This design was run with modified .lib files in place of the original ASAP7 PDK's. Gate delays, capacitances and power were changed (see the excerpt below), so these are not the results of the original ASAP7. The PDK's .lef, .gds and wire RC files are unchanged.

**config.mk**
```make
export PLATFORM = asap7
export DESIGN_NAME = fetch_unit
export DESIGN_NICKNAME = d
export VERILOG_FILES = /design/src/rtl/fetch_unit.sv
export SDC_FILE = /design/constraint.sdc
export NUM_CORES = 1
export LEC_CHECK = 0
export BUFFER_PORTS_ARGS = -buffer_cell BUFx2_ASAP7_75t_R
export CORE_AREA = 3 3 19.7 19.9
export CORNER = TC
export CTS_BUF_LIST = BUFx2_ASAP7_75t_R BUFx4_ASAP7_75t_R BUFx8_ASAP7_75t_R
export DETAILED_ROUTE_END_ITERATION = 10
export DIE_AREA = 0 0 22.7 22.9
export PLACE_DENSITY_LB_ADDON = 0.25
export SYNTH_ARGS = -nofsm -noshare
export SYNTH_HDL_FRONTEND = slang
export SYNTH_SLANG_ARGS = --single-unit
export TC_NLDM_LIB_FILES = /design/modified/asap7sc7p5t_AO_RVT_TT_nldm_211120.lib /design/modified/asap7sc7p5t_INVBUF_RVT_TT_nldm_220122.lib /design/modified/asap7sc7p5t_OA_RVT_TT_nldm_211120.lib /design/modified/asap7sc7p5t_SIMPLE_RVT_TT_nldm_211120.lib /design/modified/asap7sc7p5t_SEQ_RVT_TT_nldm_220123.lib
export TNS_END_PERCENT = 5
```
**constraint.sdc**
```tcl
# times in ps, capacitances in fF
create_clock -name clk -period 490 [get_ports clk]
set_input_delay 49 -clock clk [delete_from_list [all_inputs] [get_ports clk]]
set_output_delay 49 -clock clk [all_outputs]
set_load 0.5 [all_outputs]
```
**src/rtl/fetch_unit.sv**
```systemverilog
// Instruction fetch: holds the PC, issues single outstanding imem reads, queues {pc, word} for decode.
// Latency: ack in cycle N -> instr_valid in N+1; sustains one instruction/cycle with same-cycle acks.
// Backpressure: instr_valid/instr_ready; requests pause when the queue has no free slot. Option macro: FETCH_MISALIGN_TRAP_EN.
module fetch_unit #(
  parameter logic [31:0] RESET_PC = 32'h0000_0000,
  parameter int          QDEPTH   = 2
) (
  input  logic        clk,
  input  logic        rst,
  output logic        imem_req,
  output logic [31:0] imem_addr,
  input  logic        imem_ack,
  input  logic [31:0] imem_rdata,
  input  logic        redirect,
  input  logic [31:0] redirect_pc,
  output logic        instr_valid,
  output logic [31:0] instr,
  output logic [31:0] instr_pc,
  input  logic        instr_ready,
  output logic        misalign
);

  localparam int PW = (QDEPTH > 2) ? 2 : 1;
  localparam int CW = PW + 1;

  typedef enum logic [1:0] {S_IDLE, S_FETCH, S_FLUSH} state_t;

  state_t        state_q, state_d;
  logic [31:0]   pc_q, pc_d;
  logic [31:0]   addr_q, addr_d;
  logic [CW-1:0] count_q, count_d;
  logic [PW-1:0] head_q, head_d, tail_q, tail_d;
  logic [31:0]   q_instr_q [QDEPTH];
  logic [31:0]   q_instr_d [QDEPTH];
  logic [31:0]   q_pc_q    [QDEPTH];
  logic [31:0]   q_pc_d    [QDEPTH];

  logic          push, pop, space;
  logic [CW:0]   level;
  logic [31:0]   target;
  logic          trap;   // redirect that must stop fetching
  logic          halt;   // fetching is parked until a clean redirect

  // Low address bits never reach the PC; a word address is always produced.
  assign target = redirect_pc & 32'hFFFF_FFFC;

`ifdef FETCH_MISALIGN_TRAP_EN
  logic misalign_q, misalign_d;
  assign trap     = redirect && (redirect_pc[1:0] != 2'b00);
  assign halt     = misalign_q;
  assign misalign = misalign_q;

  // Sticky flag: only a redirect changes it, aligned clears, misaligned sets.
  always_comb begin
    misalign_d = misalign_q;
    if (redirect) misalign_d = (redirect_pc[1:0] != 2'b00);
  end

  // Misalign flag register.
  always_ff @(posedge clk) begin
    if (rst) misalign_q <= 1'b0;
    else     misalign_q <= misalign_d;
  end
`else
  assign trap     = 1'b0;
  assign halt     = 1'b0;
  assign misalign = 1'b0;
`endif

  assign imem_req    = (state_q != S_IDLE);
  assign imem_addr   = addr_q;
  assign instr_valid = (count_q != '0);
  assign instr       = q_instr_q[head_q];
  assign instr_pc    = q_pc_q[head_q];

  // A redirect kills both queue movements in its cycle.
  assign pop   = instr_valid && instr_ready && !redirect;
  assign push  = (state_q == S_FETCH) && imem_ack && !redirect;
  assign level = {1'b0, count_q} - (CW+1)'(pop) + (CW+1)'(push);
  assign space = level < (CW+1)'(QDEPTH);

  // Queue bookkeeping plus fetch FSM next-state.
  always_comb begin
    state_d   = state_q;
    pc_d      = pc_q;
    addr_d    = addr_q;
    count_d   = count_q;
    head_d    = head_q;
    tail_d    = tail_q;
    q_instr_d = q_instr_q;
    q_pc_d    = q_pc_q;

    if (redirect) begin
      count_d = '0;
      head_d  = '0;
      tail_d  = '0;
    end else begin
      if (push) begin
        q_instr_d[tail_q] = imem_rdata;
        q_pc_d[tail_q]    = pc_q;
        tail_d            = tail_q + PW'(1);
      end
      if (pop) head_d = head_q + PW'(1);
      count_d = level[CW-1:0];
    end

    case (state_q)
      S_IDLE: begin
        if (redirect) begin
          pc_d = target;
        end else if (space && !halt) begin
          state_d = S_FETCH;
          addr_d  = pc_q;
        end
      end
      S_FETCH: begin
        if (redirect) begin
          pc_d = target;
          if (trap)          state_d = S_IDLE;
          else if (imem_ack) addr_d  = target;   // stale data dropped, go straight to target
          else               state_d = S_FLUSH;  // wait out the in-flight read
        end else if (imem_ack) begin
          pc_d = pc_q + 32'd4;
          if (space) addr_d  = pc_q + 32'd4;
          else       state_d = S_IDLE;
        end
      end
      S_FLUSH: begin
        if (redirect) pc_d = target;
        if (trap) begin
          state_d = S_IDLE;
        end else if (imem_ack) begin
          state_d = S_FETCH;
          addr_d  = redirect ? target : pc_q;
        end
      end
      default: state_d = S_IDLE;
    endcase
  end

  // State, PC, address and queue registers.
  always_ff @(posedge clk) begin
    if (rst) begin
      state_q <= S_IDLE;
      pc_q    <= RESET_PC;
      addr_q  <= RESET_PC;
      count_q <= '0;
      head_q  <= '0;
      tail_q  <= '0;
      for (int i = 0; i < QDEPTH; i++) begin
        q_instr_q[i] <= '0;
        q_pc_q[i]    <= '0;
      end
    end else begin
      state_q   <= state_d;
      pc_q      <= pc_d;
      addr_q    <= addr_d;
      count_q   <= count_d;
      head_q    <= head_d;
      tail_q    <= tail_d;
      q_instr_q <= q_instr_d;
      q_pc_q    <= q_pc_d;
    end
  end

endmodule
```
**asap7_excerpts/config.mk**
```make
# Excerpt of asap7/config.mk
# The design's config.mk overrides what is set with ?=.
export DONT_USE_CELLS          = *x1p*_ASAP7* *xp*_ASAP7*
export DONT_USE_CELLS          += SDF* ICG*
export MIN_ROUTING_LAYER       ?= M2
export MIN_CLK_ROUTING_LAYER   ?= M4
export MAX_ROUTING_LAYER       ?= M7
```
**asap7_excerpts/tech.lef**
```lef
# Excerpt of asap7/lef/asap7_tech_1x_201209.lef
LAYER M2
  TYPE ROUTING ;
  DIRECTION HORIZONTAL ;
  WIDTH 0.018 ;
  PITCH 0.045 0.036 ;
END M2
LAYER M3
  TYPE ROUTING ;
  DIRECTION VERTICAL ;
  PITCH 0.036 ;
  WIDTH 0.018 ;
END M3
LAYER M4
  TYPE ROUTING ;
  DIRECTION HORIZONTAL ;
  PITCH 0.048 ;
  WIDTH 0.024 ;
END M4
LAYER M5
  TYPE ROUTING ;
  DIRECTION VERTICAL ;
  PITCH 0.048 ;
  WIDTH 0.024 ;
END M5
LAYER M6
  TYPE ROUTING ;
  DIRECTION HORIZONTAL ;
  PITCH 0.064 ;
  WIDTH 0.032 ;
END M6
LAYER M7
  TYPE ROUTING ;
  DIRECTION VERTICAL ;
  PITCH 0.064 ;
  WIDTH 0.032 ;
  TYPE ROUTING ;
  DIRECTION VERTICAL ;
END M7
# Excerpt of asap7/lef/asap7sc7p5t_28_R_1x_220121a.lef
SITE asap7sc7p5t
  CLASS CORE ;
  SIZE 0.054 BY 0.270 ;
END asap7sc7p5t
```
**asap7_excerpts/setRC.tcl**
```tcl
# Excerpt of asap7/setRC.tcl
# kohm/um and fF/um, for estimates until the routed wires are extracted.
set_layer_rc -layer M2 -resistance 4.62311E-02 -capacitance 1.84542E-01
set_layer_rc -layer M3 -resistance 3.63251E-02 -capacitance 1.53955E-01
set_layer_rc -layer M4 -resistance 2.03083E-02 -capacitance 1.89434E-01
set_layer_rc -layer M5 -resistance 1.93005E-02 -capacitance 1.71593E-01
set_layer_rc -layer M6 -resistance 1.18619E-02 -capacitance 1.76146E-01
set_layer_rc -layer M7 -resistance 1.25311E-02 -capacitance 1.47030E-01
set_wire_rc -signal -resistance 3.23151E-02 -capacitance 1.73323E-01
set_wire_rc -clock -resistance 5.13971E-02 -capacitance 1.44549E-01
```
**asap7_excerpts/modified/cells.lib**
```liberty
/* Modified .lib (not the original ASAP7 values) */
/* An excerpt, not the whole library; the values are the modified ones that the flow read. Cells:
   for some kinds of gate, the type with the most total area after synthesis of the first run. Some
   cells of the worst setup path after synthesis of the first run are included. Some of that path's
   arcs have their delay table, with only the index points near the path's slews and loads. Of an
   arc's conditions, only those that set its delay on the path are kept. Further tables are
   examples, with their first few index points only. Units and nominal conditions, the same in each
   file, are given once. Other cells, attributes and tables are omitted. */
/* /design/modified/asap7sc7p5t_AO_RVT_TT_nldm_211120.lib (modified) */
library (asap7sc7p5t_AO_RVT_TT_nldm_211120) {
  delay_model : table_lookup;
  capacitive_load_unit (1,ff);
  leakage_power_unit : "1pW";
  time_unit : "1ps";
  voltage_unit : "1V";
  input_threshold_pct_fall : 50;
  input_threshold_pct_rise : 50;
  nom_voltage : 0.7;
  output_threshold_pct_fall : 50;
  output_threshold_pct_rise : 50;
  slew_lower_threshold_pct_fall : 10;
  slew_lower_threshold_pct_rise : 10;
  slew_upper_threshold_pct_fall : 90;
  slew_upper_threshold_pct_rise : 90;
  lu_table_template (delay_template_7x7_x1) {
    variable_1 : input_net_transition;
    variable_2 : total_output_net_capacitance;
  }
  cell (AO221x1_ASAP7_75t_R) {
    area : 0.1458;
    pin (Y) {
      direction : output;
      function : "(A1 * A2) + (B1 * B2) + (C)";
      max_capacitance : 46.08;
      timing () {
        related_pin : "C";
        timing_sense : positive_unate;
        timing_type : combinational;
        when : "(A1 * !A2 * B1 * !B2)";
        cell_fall (delay_template_7x7_x1) {
          index_1 ("10, 20, 40");
          index_2 ("0.72, 1.44");
          values ( \
            "31.1859, 34.8567", \
            "33.6922, 37.3798", \
            "38.5262, 42.2101" \
          );
        }
      }
    }
    pin (A1) {
      direction : input;
      capacitance : 0.36809;
    }
    pin (A2) {
      direction : input;
      capacitance : 0.341333;
    }
    pin (B1) {
      direction : input;
      capacitance : 0.403912;
    }
    pin (B2) {
      direction : input;
      capacitance : 0.378264;
    }
    pin (C) {
      direction : input;
      capacitance : 0.375693;
    }
  }
  cell (AOI211x1_ASAP7_75t_R) {
    area : 0.17496;
    leakage_power () {
      value : 56.6174;
    }
    pin (Y) {
      direction : output;
      function : "(!A1 * !B * !C) + (!A2 * !B * !C)";
      max_capacitance : 46.08;
    }
    pin (A1) {
      direction : input;
      capacitance : 0.640655;
    }
    pin (A2) {
      direction : input;
      capacitance : 0.705945;
    }
    pin (B) {
      direction : input;
      capacitance : 0.686924;
    }
    pin (C) {
      direction : input;
      capacitance : 0.752068;
    }
  }
}
/* /design/modified/asap7sc7p5t_INVBUF_RVT_TT_nldm_220122.lib (modified) */
library (asap7sc7p5t_INVBUF_RVT_TT_nldm_211120) {
  lu_table_template (delay_template_7x7_x1) {
    variable_1 : input_net_transition;
    variable_2 : total_output_net_capacitance;
  }
  cell (BUFx2_ASAP7_75t_R) {
    area : 0.0729;
    leakage_power () {
      value : 110.505;
    }
    pin (Y) {
      direction : output;
      function : "A";
      max_capacitance : 92.16;
      timing () {
        related_pin : "A";
        timing_sense : positive_unate;
        timing_type : combinational;
        cell_fall (delay_template_7x7_x1) {
          index_1 ("5, 10, 20, 40");
          index_2 ("2.88, 5.76, 11.52");
          values ( \
            "25.3909, 31.601, 43.0213", \
            "27.4051, 33.616, 45.0368", \
            "31.6465, 37.7783, 49.3195", \
            "39.4375, 45.6727, 57.1396" \
          );
        }
      }
    }
    pin (A) {
      direction : input;
      capacitance : 0.475508;
    }
  }
  cell (INVx1_ASAP7_75t_R) {
    area : 0.04374;
    leakage_power () {
      value : 52.6936;
    }
    pin (Y) {
      direction : output;
      function : "!A";
      max_capacitance : 46.08;
      timing () {
        related_pin : "A";
        timing_sense : negative_unate;
        timing_type : combinational;
        cell_rise (delay_template_7x7_x1) {
          index_1 ("5, 10, 20");
          index_2 ("0.72, 1.44");
          values ( \
            "8.01229, 11.4158", \
            "10.0913, 13.4744", \
            "13.4481, 17.7116" \
          );
        }
      }
    }
    pin (A) {
      direction : input;
      capacitance : 0.471145;
    }
  }
}
/* /design/modified/asap7sc7p5t_OA_RVT_TT_nldm_211120.lib (modified) */
library (asap7sc7p5t_OA_RVT_TT_nldm_211120) {
  lu_table_template (delay_template_7x7_x1) {
    variable_1 : input_net_transition;
    variable_2 : total_output_net_capacitance;
  }
  power_lut_template (power_template_7x7_x1) {
    variable_1 : input_transition_time;
    variable_2 : total_output_net_capacitance;
  }
  cell (OA211x2_ASAP7_75t_R) {
    area : 0.11664;
    leakage_power () {
      value : 142.601;
    }
    pin (Y) {
      direction : output;
      function : "(A1 * B * C) + (A2 * B * C)";
      max_capacitance : 92.16;
      timing () {
        related_pin : "A2";
        timing_sense : positive_unate;
        timing_type : combinational;
        cell_fall (delay_template_7x7_x1) {
          index_1 ("10, 20, 40");
          index_2 ("1.44, 2.88");
          values ( \
            "29.2694, 32.7926", \
            "31.8562, 35.3755", \
            "37.7841, 41.2597" \
          );
        }
      }
      internal_power () {
        related_pin : "C";
        when : "(!A1 * A2 * B)";
        rise_power (power_template_7x7_x1) {
          index_1 ("5, 10");
          index_2 ("1.44, 2.88, 5.76");
          values ( \
            "0.182451, 0.188444, 0.196101", \
            "0.18054, 0.186668, 0.194851" \
          );
        }
      }
    }
    pin (A1) {
      direction : input;
      capacitance : 0.551544;
    }
    pin (A2) {
      direction : input;
      capacitance : 0.584106;
    }
    pin (B) {
      direction : input;
      capacitance : 0.445008;
    }
    pin (C) {
      direction : input;
      capacitance : 0.457033;
    }
  }
}
/* /design/modified/asap7sc7p5t_SIMPLE_RVT_TT_nldm_211120.lib (modified) */
library (asap7sc7p5t_SIMPLE_RVT_TT_nldm_211120) {
  lu_table_template (delay_template_7x7_x1) {
    variable_1 : input_net_transition;
    variable_2 : total_output_net_capacitance;
  }
  power_lut_template (power_template_7x7_x1) {
    variable_1 : input_transition_time;
    variable_2 : total_output_net_capacitance;
  }
  cell (AND3x1_ASAP7_75t_R) {
    area : 0.08748;
    leakage_power () {
      value : 59.4484;
    }
    pin (Y) {
      direction : output;
      function : "(A * B * C)";
      max_capacitance : 46.08;
      timing () {
        related_pin : "C";
        timing_sense : positive_unate;
        timing_type : combinational;
        cell_rise (delay_template_7x7_x1) {
          index_1 ("20, 40, 80, 160");
          index_2 ("0.72, 1.44");
          values ( \
            "30.7222, 35.1266", \
            "34.1465, 38.6589", \
            "39.391, 43.9981", \
            "46.8202, 51.6681" \
          );
        }
      }
    }
    pin (A) {
      direction : input;
      capacitance : 0.654628;
    }
    pin (B) {
      direction : input;
      capacitance : 0.613847;
    }
    pin (C) {
      direction : input;
      capacitance : 0.613042;
    }
  }
  cell (FAx1_ASAP7_75t_R) {
    area : 0.20412;
    leakage_power () {
      value : 178.239;
    }
    pin (CON) {
      direction : output;
      function : "(!A * !B) + (!A * !CI) + (!B * !CI)";
      max_capacitance : 46.08;
      timing () {
        related_pin : "B";
        timing_sense : negative_unate;
        timing_type : combinational;
        when : "(!A * CI)";
        cell_rise (delay_template_7x7_x1) {
          index_1 ("5, 10, 20");
          index_2 ("0.72, 1.44, 2.88");
          values ( \
            "22.8023, 29.1821, 41.6556", \
            "24.2355, 30.6508, 43.2136", \
            "27.6883, 34.164, 46.7342" \
          );
        }
      }
    }
    pin (SN) {
      direction : output;
      function : "(A * B * !CI) + (A * !B * CI) + (!A * B * CI) + (!A * !B * !CI)";
      max_capacitance : 46.08;
    }
    pin (A) {
      direction : input;
      capacitance : 1.47984;
    }
    pin (B) {
      direction : input;
      capacitance : 1.61734;
    }
    pin (CI) {
      direction : input;
      capacitance : 1.21051;
    }
  }
  cell (NAND2x1_ASAP7_75t_R) {
    area : 0.08748;
    leakage_power () {
      value : 79.3749;
    }
    pin (Y) {
      direction : output;
      function : "(!A) + (!B)";
      max_capacitance : 46.08;
      timing () {
        related_pin : "A";
        timing_sense : negative_unate;
        timing_type : combinational;
        cell_rise (delay_template_7x7_x1) {
          index_1 ("5, 10");
          index_2 ("0.72, 1.44, 2.88");
          values ( \
            "8.50922, 10.9399, 15.6807", \
            "9.91585, 12.4263, 17.1513" \
          );
        }
      }
      internal_power () {
        related_pin : "B";
        rise_power (power_template_7x7_x1) {
          index_1 ("5, 10, 20");
          index_2 ("0.72, 1.44");
          values ( \
            "0.285026, 0.296364", \
            "0.273812, 0.282696", \
            "0.26272, 0.269479" \
          );
        }
      }
    }
    pin (A) {
      direction : input;
      capacitance : 0.92087;
    }
    pin (B) {
      direction : input;
      capacitance : 0.921008;
    }
  }
  cell (NOR2x1_ASAP7_75t_R) {
    area : 0.08748;
    leakage_power () {
      value : 52.5202;
    }
    pin (Y) {
      direction : output;
      function : "(!A * !B)";
      max_capacitance : 46.08;
      timing () {
        related_pin : "A";
        timing_sense : negative_unate;
        timing_type : combinational;
        cell_fall (delay_template_7x7_x1) {
          index_1 ("20, 40, 80");
          index_2 ("0.72, 1.44, 2.88, 5.76");
          values ( \
            "16.3932, 19.7122, 25.5566, 36.7963", \
            "21.731, 26.3879, 33.678, 45.3415", \
            "29.3837, 35.2902, 45.3581, 60.9996" \
          );
        }
      }
    }
    pin (A) {
      direction : input;
      capacitance : 1.05143;
    }
    pin (B) {
      direction : input;
      capacitance : 1.06804;
    }
  }
  cell (OR2x2_ASAP7_75t_R) {
    area : 0.08748;
    leakage_power () {
      value : 102.126;
    }
    pin (Y) {
      direction : output;
      function : "(A) + (B)";
      max_capacitance : 92.16;
    }
    pin (A) {
      direction : input;
      capacitance : 0.567523;
    }
    pin (B) {
      direction : input;
      capacitance : 0.583256;
    }
  }
  cell (OR3x1_ASAP7_75t_R) {
    area : 0.08748;
    pin (Y) {
      direction : output;
      function : "(A) + (B) + (C)";
      max_capacitance : 46.08;
      timing () {
        related_pin : "A";
        timing_sense : positive_unate;
        timing_type : combinational;
        cell_fall (delay_template_7x7_x1) {
          index_1 ("20, 40");
          index_2 ("0.72, 1.44, 2.88");
          values ( \
            "25.5041, 28.5889, 33.6748", \
            "30.2102, 33.3647, 38.5056" \
          );
        }
      }
    }
    pin (A) {
      direction : input;
      capacitance : 0.66249;
    }
    pin (B) {
      direction : input;
      capacitance : 0.619429;
    }
    pin (C) {
      direction : input;
      capacitance : 0.61975;
    }
  }
  cell (TIELOx1_ASAP7_75t_R) {
    area : 0.04374;
    leakage_power () {
      value : 1.52314;
    }
    pin (L) {
      direction : output;
      function : "0";
    }
  }
  cell (XNOR2x2_ASAP7_75t_R) {
    area : 0.16038;
    leakage_power () {
      value : 257.825;
    }
    pin (Y) {
      direction : output;
      function : "(A * B) + (!A * !B)";
      max_capacitance : 92.16;
      timing () {
        related_pin : "A";
        timing_sense : positive_unate;
        timing_type : combinational;
        when : "B";
        cell_rise (delay_template_7x7_x1) {
          index_1 ("5, 10, 20");
          index_2 ("1.44, 2.88, 5.76");
          values ( \
            "24.802, 28.9877, 36.1758", \
            "26.1096, 30.2948, 37.4844", \
            "28.6559, 32.8271, 39.99" \
          );
        }
      }
    }
    pin (A) {
      direction : input;
      capacitance : 0.778124;
    }
    pin (B) {
      direction : input;
      capacitance : 0.752278;
    }
  }
}
/* /design/modified/asap7sc7p5t_SEQ_RVT_TT_nldm_220123.lib (modified) */
library (asap7sc7p5t_SEQ_RVT_TT_nldm_220123) {
  lu_table_template (delay_template_7x7) {
    variable_1 : input_net_transition;
    variable_2 : total_output_net_capacitance;
  }
  power_lut_template (passive_power_template_7x1) {
    variable_1 : input_transition_time;
  }
  cell (DFFHQNx1_ASAP7_75t_R) {
    area : 0.2916;
    leakage_power () {
      value : 142.437;
    }
    pin (QN) {
      direction : output;
      function : "IQN";
      max_capacitance : 46.08;
      timing () {
        related_pin : "CLK";
        timing_sense : non_unate;
        timing_type : rising_edge;
        cell_rise (delay_template_7x7) {
          index_1 ("5, 10");
          index_2 ("0.72, 1.44");
          values ( \
            "32.3511, 35.7134", \
            "33.5418, 36.9079" \
          );
        }
      }
    }
    pin (CLK) {
      direction : input;
      capacitance : 0.441504;
      internal_power () {
        when : "(!D * !QN)";
        fall_power (passive_power_template_7x1) {
          index_1 ("5, 10");
          values ( \
            "0.677128, 0.673078" \
          );
        }
      }
    }
    pin (D) {
      direction : input;
      capacitance : 0.519704;
    }
    ff (IQN,IQNN) {
      clocked_on : "CLK";
      next_state : "!D";
    }
  }
}
```
# results with the modified .lib
# Use of the excerpt's cells after synthesis of the first run
# synth_cell_usage
lib_cell	count	total_area_um2
DFFHQNx1	198	57.737
OA211x2	159	18.546
NAND2x1	186	16.271
BUFx2	122	8.894
INVx1	144	6.299
AOI211x1	30	5.249
OR2x2	51	4.461
AND3x1	43	3.762
NOR2x1	33	2.887
OR3x1	26	2.274
XNOR2x2	9	1.443
AO221x1	7	1.021
FAx1	1	0.204
TIELOx1	1	0.044
other types (27)	312	35.619
all cells	1322	164.710

# Slew, load and delay along the worst setup path after synthesis of the first run
# Ideal clock, no wire load.
# synth_launch
kind	in2reg
input_arrival_ps	49.0
# synth_arcs
lib_cell	pins	edge_in_out	in_slew_ps	load_cap_fF	arc_delay_ps
BUFx2	A -> Y	fall -> fall	0.0	5.77	29.6
BUFx2	A -> Y	fall -> fall	27.9	6.16	41.7
BUFx2	A -> Y	fall -> fall	29.8	8.53	47.2
BUFx2	A -> Y	fall -> fall	38.9	6.77	47.2
OR3x1	A -> Y	fall -> fall	32.4	1.62	32.2
FAx1	B -> CON	fall -> rise	15.8	1.59	34.0
AND3x1	C -> Y	rise -> rise	52.7	0.62	35.2
OA21x2	A1 -> Y	rise -> rise	15.0	3.89	26.8
NOR2x1	A -> Y	rise -> fall	20.4	1.80	21.3
BUFx2	A -> Y	fall -> fall	23.5	5.95	39.5
AO221x1	C -> Y	fall -> fall	28.8	0.58	35.1
OA211x2	A2 -> Y	fall -> fall	11.7	0.52	27.4
# synth_capture
t_arrival_ps	466.2
required_time_ps	485.6
setup_slack_ps	19.4

# results with the modified .lib
==> metrics.txt, run 1 <==
critical path's top delay family=simple AND/OR/NAND/NOR gates; Total GRT Usage=8.798%; number of detailed-route iterations in the first pass=4; grt M3 use=16.53%; Seq/Total Area, Yosys=35.05%; largest stage delay on the critical path=46 ps; Sum Neg Setup Slack=0 ps; commonest non-fill, non-tap cell in the layout=BUFx2; total power=0.001240 W; Yosys reg bits=198; Placer Congestion=0.5788; Synth top area share=35.05%; Initial Util=60.13%; total grt overflow=0; dpl hpwl=2741 µm; global-route wire length before repair=5941 µm; clock skew=8.059 ps; commonest non-fill, non-tap cells in the layout=199 x BUFx2, 197 x DFFHQNx1, 186 x NAND2x1; WHS=4.071 ps; Switching Share=24.40%; Final Hold Violating Endpoints=0; placed insts=1492; Flop pwr share=51.8%; Core ar.=273.9 µm²; RSZ-0062 raised after global routing=no; worst skew pair latency=97 ps; die height=22.90 µm; Layout area overhead=8.542%; Power Density=6936 mW/mm²; simple-gate share of the synthesized area=22.86%; port buffer count=164; DRC Markers=0; share of cells above drive strength 1=43.46%; Final Slew Violations=0; Compound-Gate Fraction of Synth Area=30.19%; Worst EP arrival=531 ps; DR vias/cell=7.996; Layout Cells excl Fill=1560; Hold Path Sink=imem_addr[10]; WP buf/inv=3; Max VDD drop=4.087 mV; H-tree levels=4; logic gate share of total power=20.1%; row count=61; Reg2Reg Capture Point=imem_addr[20]; TritonCTS Buffers=17; Static Leak=126.3 nW; Slowest cell on crit path=BUFx3; Post-Syn Nets=1392; final design utilization=65.27%; io pins=168; total wire length=3946 µm; Synth cell types=41; Clock transition at path regs=28 ps; diodes inserted=0; status=finished clean; Min-Delay Path Class=primary input to flop; GR Layer Usage M2=20.58%; CP Cell Sequence=INVx1, AND3x1, XNOR2x2, OR3x1, INVx1, FAx1, AND3x1, OA21x2, NOR2x1, BUFx3, OR4x1, OA211x2; fin crit share=90.34%; CTS tree=built; worst-margin pin slew=226.7 ps; DRT iter0 DRCs=373; Final ANT Viol Nets=0; CTS Sinks=198; Die ar.=519.8 µm²; Via Count=12470; Yosys top cell by area=DFFHQNx1; Worst R2R Start=state_q[0]; Worst Setup Start Kind=flop; Ys Warns=1; top cells by area, synth=DFFHQNx1 35%, OA211x2 11%, NAND2x1 9.9%; Setup Crit Path Kind=flop to flop; Root Driver=BUFx4; Die Wd=22.70 µm; fin crit period=442.7 ps; post-synthesis xor/xnor area fraction=1.372%; final setup vio count=0; grt peak-use layer=M2; nets=1495; Worst R2R Setup Slack=47 ps; hold path cells=4; cts repair resizes=0; Achievable Freq=2259 MHz; max-cap violations=0; largest net degree at the start of global routing=88; R2R depth=12; M4 usage=3.754%; Int Power=0.0009373 W; synthesized netlist cell count=1322; vias in the first global route=10710; DR WL/cell=2.529 µm; adder-cell share of the synthesized area=0.1239%; Net Sw Power=0.0003025 W; crit path max fanout=15; Mapped Area=164.7 µm²; worst hold path startpoint=redirect_pc[10]; largest family of logic cells by synthesized area=compound AO/OA/AOI/OAI gates; clock share of power=28.1%; Max-slew headroom=29.14%; average cell area after synthesis=0.1246 µm²; worst endpoint required time=578 ps; CP Capture Type=flop; Clock Tree Buf Depth=2
-- how the worst max path moves through the flow --
stage | start | end | slack (ps) | cells after the start
floorplan | redirect | imem_addr[28] | 19 | 12
global placement | imem_ack | imem_addr[20] | 39 | 12
detailed placement | imem_ack | imem_addr[20] | 38 | 12
CTS | state_q[0] | imem_addr[20] | 58 | 12
global route | head_q | instr[20] | 25 | 4
finish | state_q[0] | imem_addr[20] | 47 | 12
-- state kept, by name (all words and copies together) (netlist names) --
name and count:
head_q 1, state_q 2, count_q 2, imem_addr 32, tail_q 1, q_instr_q 64, q_pc_q 64, pc_q 32
-- per-stage QoR --
| stage | setup slack (ps) | area (µm²) |
|---|---|---|
| after floorplan | 19.35 | 164.7 |
| after global placement | 39.14 | 172.0 |
| after detailed placement | 38.24 | 172.0 |
| after CTS | 57.74 | 178.8 |
| after global routing | 24.78 | 178.8 |
| final | 47.34 | 178.8 |
-- timing repair --
item / 4_1_cts / 5_1_grt
hold endpoints to repair: 36 / 0
hold buffers: 36 / 0
setup buffers: 0 / 0
-- cells in the mapped netlist --
| cell type | number |
|---|---|
| OA22x2 | 9 |
| OA222x2 | 9 |
| AO22x1 | 4 |
| AND5x1 | 3 |
| XNOR2x2 | 9 |
| AND4x1 | 9 |
| AOI22x1 | 1 |
| TIELOx1 | 1 |
| AND2x2 | 36 |
| AOI21x1 | 11 |
| OA33x2 | 3 |
| FAx1 | 1 |
| AND3x1 | 43 |
| OA21x2 | 85 |
| OA211x2 | 159 |
| OR3x1 | 26 |
| AO221x1 | 7 |
| OR5x1 | 10 |
| XNOR2x1 | 1 |
| INVx1 | 144 |
| XOR2x2 | 4 |
| BUFx4 | 1 |
| AO31x2 | 2 |
| BUFx3 | 11 |
| OA31x2 | 2 |
| AO222x2 | 1 |
| OAI21x1 | 24 |
| BUFx4f | 2 |
| OR2x2 | 51 |
| NAND2x1 | 186 |
| AO32x1 | 1 |
| AOI221x1 | 17 |
| NOR2x1 | 33 |
| AOI211x1 | 30 |
| NOR3x1 | 2 |
| DFFHQNx1 | 198 |
| AO21x1 | 40 |
| BUFx6f | 4 |
| BUFx2 | 122 |
| OR4x1 | 19 |
| NAND3x1 | 1 |
-- worst register-to-register path: cells and delay by family, from the launching register on --
family,cells,stage delay (ps)
compound gates,2,75
fa+ha+maj,1,33
buf+inv,3,74
xor+xnor,1,34
flops,1,41
simple gates,5,178
-- logic make-up (layout without fill, tap and decap cells) --
family,after synthesis,in the layout
and+or+nand+nor,419,419
AOI/OAI and AO/OA,405,405
buffers and inverters,284,400
DFF,198,198
xor gates and xnor gates,14,14
adders and majority gates,1,1
other,1,1
-- final cells by class --
type                       count  area, µm²
clock buffer                  17      2.901
clock inverter                15      1.283
fill                        1461      95.15
inverter                     144      6.328
multi-input combinational    839      89.86
sequential                   198      57.77
tap                          122      3.558
tie                            1    0.04374
timing repair buffer         224      17.04
-- layer usage --
layer	wire (µm)	up-vias
M7	0	-
M6	0	0
M5	122	0
M4	526	107
M3	1816	904
M2	1481	6700
M1	-	4762
-- power by group through the flow --
stage	sequential [W]	combinational [W]	clock, W
2_1_floorplan	0.000643	0.000212	0
3_3_place_gp	0.000665	0.000241	0
3_5_place_dp	0.000665	0.000243	0
4_1_cts	0.000642	0.000251	0.000351
5_1_grt	0.000644	0.000261	0.000364
6_report	0.000642	0.000249	0.000348
(Power assumes the default switching activity.)
==> inputs of run 2 (changes only) <==
==> constraint.sdc (replaced) <==
# times in ps, capacitances in fF
create_clock -name clk -period 440 [get_ports clk]
set_input_delay 44 -clock clk [delete_from_list [all_inputs] [get_ports clk]]
set_output_delay 44 -clock clk [all_outputs]
set_load 0.5 [all_outputs]
# results with the modified .lib
==> run 2 against run 1 <==
Compared with the run above: critical path depth stayed put; power rose by 14%; via count is 1.1% higher; die area unchanged; wire length up 1.3%; critical path type unchanged; critical endpoint is now imem_addr[3]; largest cell class unchanged.
==> metrics.txt, run 2 (synthesis gave the netlist of run 1 again) <==
Min-Delay Path Class=primary input to flop; TritonCTS Buffers=17; Slowest cell on crit path=NOR2x1; row count=61; Worst Setup Start Kind=flop; Via Count=12610; Layout Cells excl Fill=1600; M3 WL=1825 µm; largest net degree at the start of global routing=64; die height=22.90 µm; DR WL/cell=2.499 µm; status=finished clean; area of the multi-input gates=89.86 µm²; CTS Sinks=198; Final Hold Violating Endpoints=0; Power Density=7699 mW/mm²; largest stage delay on the critical path=58 ps; WL M4=566 µm; placed insts=1515; RSZ-0062 raised after global routing=no; CP Cell Sequence=INVx1, AND3x1, XNOR2x2, OR3x1, INVx1, FAx1, AND3x1, OA21x2, NOR2x1, BUFx3, OR3x1, OA211x2; max-cap violations=0; global-route wire length before repair=6019 µm; crit path max fanout=9; WL M2=1464 µm; clock skew=8.017 ps; Flop pwr share=50.3%; Initial Util=60.13%; Net Sw Power=0.0003518 W; fin crit period=422.8 ps; Achievable Freq=2365 MHz; nets=1536; CP Capture Type=flop; Final ANT Viol Nets=0; Setup Crit Path Kind=flop to flop; DRC Markers=0; final setup vio count=0; total wire length=3999 µm; Sum Neg Setup Slack=0 ps; io pins=168; Top Registers=q_instr_q (64), q_pc_q (64); vias in the first global route=11050; number of detailed-route iterations in the first pass=4; H-tree levels=4; fill cell count=1405; Static Leak=132.5 nW; Switching Share=24.89%; diodes inserted=0; worst skew pair latency=96 ps; DR vias/cell=7.881; clock share of power=29.0%; Clock Tree Buf Depth=2; total grt overflow=0; Placer Congestion=0.5866; dpl hpwl=2822 µm; Max VDD drop=4.962 mV; Final Slew Violations=0; Int Power=0.001061 W; Worst EP arrival=506 ps; Layout area overhead=11.46%; commonest non-fill, non-tap cell in the layout=BUFx2; worst-margin pin slew=237.5 ps; worst endpoint required time=523 ps; fin crit share=96.09%; Die Wd=22.70 µm; Clock transition at path regs=25 ps; share of cells above drive strength 1=45.26%; Core ar.=273.9 µm²; Total GRT Usage=8.892%; post-CTS setup buffer count=0; Die ar.=519.8 µm²; logic gate share of total power=20.6%; Root Driver=BUFx4; Max-slew headroom=25.77%; CTS tree=built; DRT iter0 DRCs=322; port buffer count=164; commonest non-fill, non-tap cells in the layout=217 x BUFx2, 197 x DFFHQNx1, 186 x NAND2x1; sequential cell area=57.77 µm²
[run 2: changes by cell type in the layout (fill, tap and decap cells not counted), sizes merged]
| cell | before | now |
|---|---|---|
| CKINVDC | 0 | 3 |
| INV | 159 | 155 |
| BUF | 241 | 282 |
[run 2: power by group through the flow]
| stage | Combinational [W] | Sequential [W] | Clock, W |
|---|---|---|---|
| 2_1_floorplan | 0.000236 | 0.000716 | 0 |
| 3_3_place_gp | 0.000279 | 0.000737 | 0 |
| 3_5_place_dp | 0.000281 | 0.000737 | 0 |
| 4_1_cts | 0.000290 | 0.000710 | 0.000413 |
| 5_1_grt | 0.000306 | 0.000713 | 0.000427 |
| 6_report | 0.000292 | 0.000711 | 0.000410 |
[run 2: critical path: cells and delay by family (launching register included)]
kind            cells  cell delay (ps)
compound gates      2               56
fa+ha+maj           1               28
simple gates        5              167
xor+xnor            1               45
flops               1               38
buf+inv             3               75
[run 2: final timing paths]
path                         from            end  slack [ps]  depth (start not counted)
setup reg to reg       state_q[0]   imem_addr[3]          17                         12
hold reg to reg     imem_addr[21]  imem_addr[21]          43                          1
hold / removal    redirect_pc[15]       pc_q[15]           3                          4
setup / recovery       state_q[0]   imem_addr[3]          17                         12
[run 2: stage by stage]
stage	total power [W]	worst slack (ps)	util (%)	hold WS, ps	cell area [µm²]
floorplan	0.0009523	5.058	-	40.98	164.8
global placement	0.001016	13.60	63.71	42.87	174.5
detailed placement	0.001018	11.22	63.71	42.49	174.5
CTS	0.001413	5.401	66.62	0.4313	182.5
global route	0.001446	6.633	67.02	-0.07579	183.6
finish	0.001413	17.20	67.02	3.041	183.6
[run 2: layout make-up]
cell class,instances,share of cell area (%)
multi-input cells,839,48.94
flip-flops and latches,198,31.46
repair buffers,265,11.39
inverters,144,3.455
well taps,122,1.938
clock buffers,17,1.580
clock inverters,14,1.207
tie cells,1,0.02382
[run 2: repair_timing]
item / 4_1_cts / 5_1_grt
gates resized for setup: 1 / 1
setup endpoints to repair: 1 / 1
pin swaps: 0 / 0
hold buffers: 39 / 15
endpoints found under the hold margin: 67 / 15
[run 2: routing by layer]
layer	track usage (%)	vias up	part of all wire, %
M5	2.342	5	3.5
M2	20.79	6659	37
M6	0.01163	2	0.025
M4	3.500	129	14
M1	-	4842	-
M3	16.75	972	46
M7	0.02137	-	0
==> inputs of run 3 (changes only) <==
--- a/config.mk
+++ b/config.mk
@@ -11,7 +11,7 @@
 export CTS_BUF_LIST = BUFx2_ASAP7_75t_R BUFx4_ASAP7_75t_R BUFx8_ASAP7_75t_R
 export DETAILED_ROUTE_END_ITERATION = 10
 export DIE_AREA = 0 0 22.7 22.9
-export PLACE_DENSITY_LB_ADDON = 0.25
+export PLACE_DENSITY = 0.86
 export SYNTH_ARGS = -nofsm -noshare
 export SYNTH_HDL_FRONTEND = slang
 export SYNTH_SLANG_ARGS = --single-unit
# results with the modified .lib
==> run 3 against run 2 <==
Compared with the run above: power is 0.13% higher; count of clock-buffer cells in the layout did not move; wire length grew 1.8%; sequential cell count unchanged; critical path depth down 8; die area is the same.
==> metrics.txt, run 3 (synthesis gave the netlist of run 1 again) <==
DRT iter0 DRCs=405; Die ar.=519.8 µm²; Worst R2R Setup Slack=15 ps; commonest non-fill, non-tap cells in the layout=224 x BUFx2, 197 x DFFHQNx1, 186 x NAND2x1; final design utilization=66.94%; Root Driver=BUFx4; DR WL/cell=2.544 µm; clock skew=8.025 ps; Die Wd=22.70 µm; Final Hold Violating Endpoints=0; max-cap violations=0; row count=61; Max-slew headroom=28.93%; Top Registers=q_instr_q (64), q_pc_q (64); R2R depth=12; Worst EP arrival=390 ps; Power Density=7718 mW/mm²; CTS tree=built; Achievable Freq=2305 MHz; largest stage delay on the critical path=58 ps; total grt overflow=0; diodes inserted=0; crit path max fanout=60; port buffer count=164; Min-Delay Path Class=primary input to flop; share of cells above drive strength 1=45.13%; Hold Path Sink=q_instr_q[63]; Slowest cell on crit path=AND2x2; Clock Tree Buf Depth=2; Placer Congestion=0.6048; worst endpoint required time=396 ps; hold path cells=3; Sum Neg Setup Slack=0 ps; Layout area overhead=11.32%; DR vias/cell=7.971; Total GRT Usage=9.029%; placed instance area=173.5 µm²; TritonCTS Buffers=17; total wire length=4070 µm; worst-margin pin slew=227.4 ps; Final Slew Violations=0; global-route wire length before repair=6112 µm; fin area=183.4 µm²; largest net degree at the start of global routing=61; H-tree levels=4; CP Capture Type=primary output; Worst Setup Start Kind=flop; Initial Util=60.13%; Max VDD drop=6.820 mV; Static Leak=130.9 nW; Setup Crit Path Kind=flop to primary output; final setup vio count=0; number of detailed-route iterations in the first pass=4; Via Count=12750; WP buf/inv=3; Final ANT Viol Nets=0; commonest non-fill, non-tap cell in the layout=BUFx2; Clock transition at path regs=27 ps; CP Cell Sequence=BUFx5, AND2x2, INVx1, BUFx2; RSZ-0062 raised after global routing=no; status=finished clean; critical path's top delay family=buffers and inverters; nets=1535; worst skew pair latency=98 ps; post-CTS setup buffer count=0; Worst R2R Start=state_q[0]; fin crit share=98.58%; Reg2Reg Capture Point=imem_addr[3]; die height=22.90 µm; CTS Sinks=198; fill cell count=1353; vias in the first global route=11180; worst hold path startpoint=imem_rdata[31]; DRC Markers=0; dpl hpwl=2848 µm; io pins=168; fin crit period=433.8 ps; Core ar.=273.9 µm²
run 3: cell count changes in the layout (fill, tap and decap cells not counted), moves of 2 or more:
cell	delta
INVx5	-3
INVx1	+2
INVx4	-2
CKINVDCx5p33	+2
INVx3	+2
BUFx2	+7
BUFx3	-3
BUFx6f	-5
run 3: how the worst max path moves through the flow:
stage                     from       endpoint  slack, ps  cells after the start
CTS                 state_q[0]       imem_req          8                      4
global route        state_q[0]   imem_addr[3]          4                     12
finish              state_q[0]       imem_req          6                      4
floorplan             redirect  imem_addr[28]          5                     12
detailed placement    imem_ack   imem_addr[3]         16                     12
global placement      imem_ack   imem_addr[3]         19                     12
run 3: stage by stage:
| step | cells | hold WS [ps] | total power [W] | setup slack [ps] |
|---|---|---|---|---|
| after global placement | 1507 | 42.84 | 0.001014 | 18.75 |
| final | 1600 | 5.106 | 0.001415 | 6.241 |
| after detailed placement | 1507 | 42.85 | 0.001016 | 15.63 |
| after global routing | 1600 | -0.9978 | 0.001449 | 3.950 |
| after floorplan | 1322 | 40.98 | 0.0009523 | 5.058 |
| after CTS | 1579 | 0.04077 | 0.001412 | 8.186 |
run 3: power breakdown:
part	total, W	switching (W)	internal, W
registers	0.000712	0.0000371	0.000675
logic	0.000292	0.000120	0.000173
clock network	0.000411	0.000197	0.000214
total	0.00142	0.000354	0.00106
run 3: final cells by class:
class | count | area, µm² | area share [%]
clock buffers | 17 | 2.901 | 1.582
clock inverters | 15 | 2.464 | 1.344
inverters | 144 | 6.328 | 3.451
multi-input cells | 839 | 89.86 | 49.01
flip-flops and latches | 198 | 57.77 | 31.50
well taps | 122 | 3.558 | 1.940
tie cells | 1 | 0.04374 | 0.02385
repair buffers | 264 | 20.44 | 11.15
run 3: tightest hold or removal path: cells and delay by family:
kind                   cells  cell delay (ps)
AOI/OAI and AO/OA          1               27
buffers and inverters      2               41
run 3: routing by layer:
layer	GRT usage (%)	share of wire, %	wire [µm]
M5	1.942	3.0	121
M2	20.82	35	1416
M3	17.56	47	1931
M4	3.605	15	600
M6	0	0	0
M7	0	0	0
run 3: repair_timing:
item,4_1_cts,5_1_grt
resized for setup,1,2
endpoints found under the setup margin,1,1
hold buffers,40,21
endpoints found under the hold margin,72,21
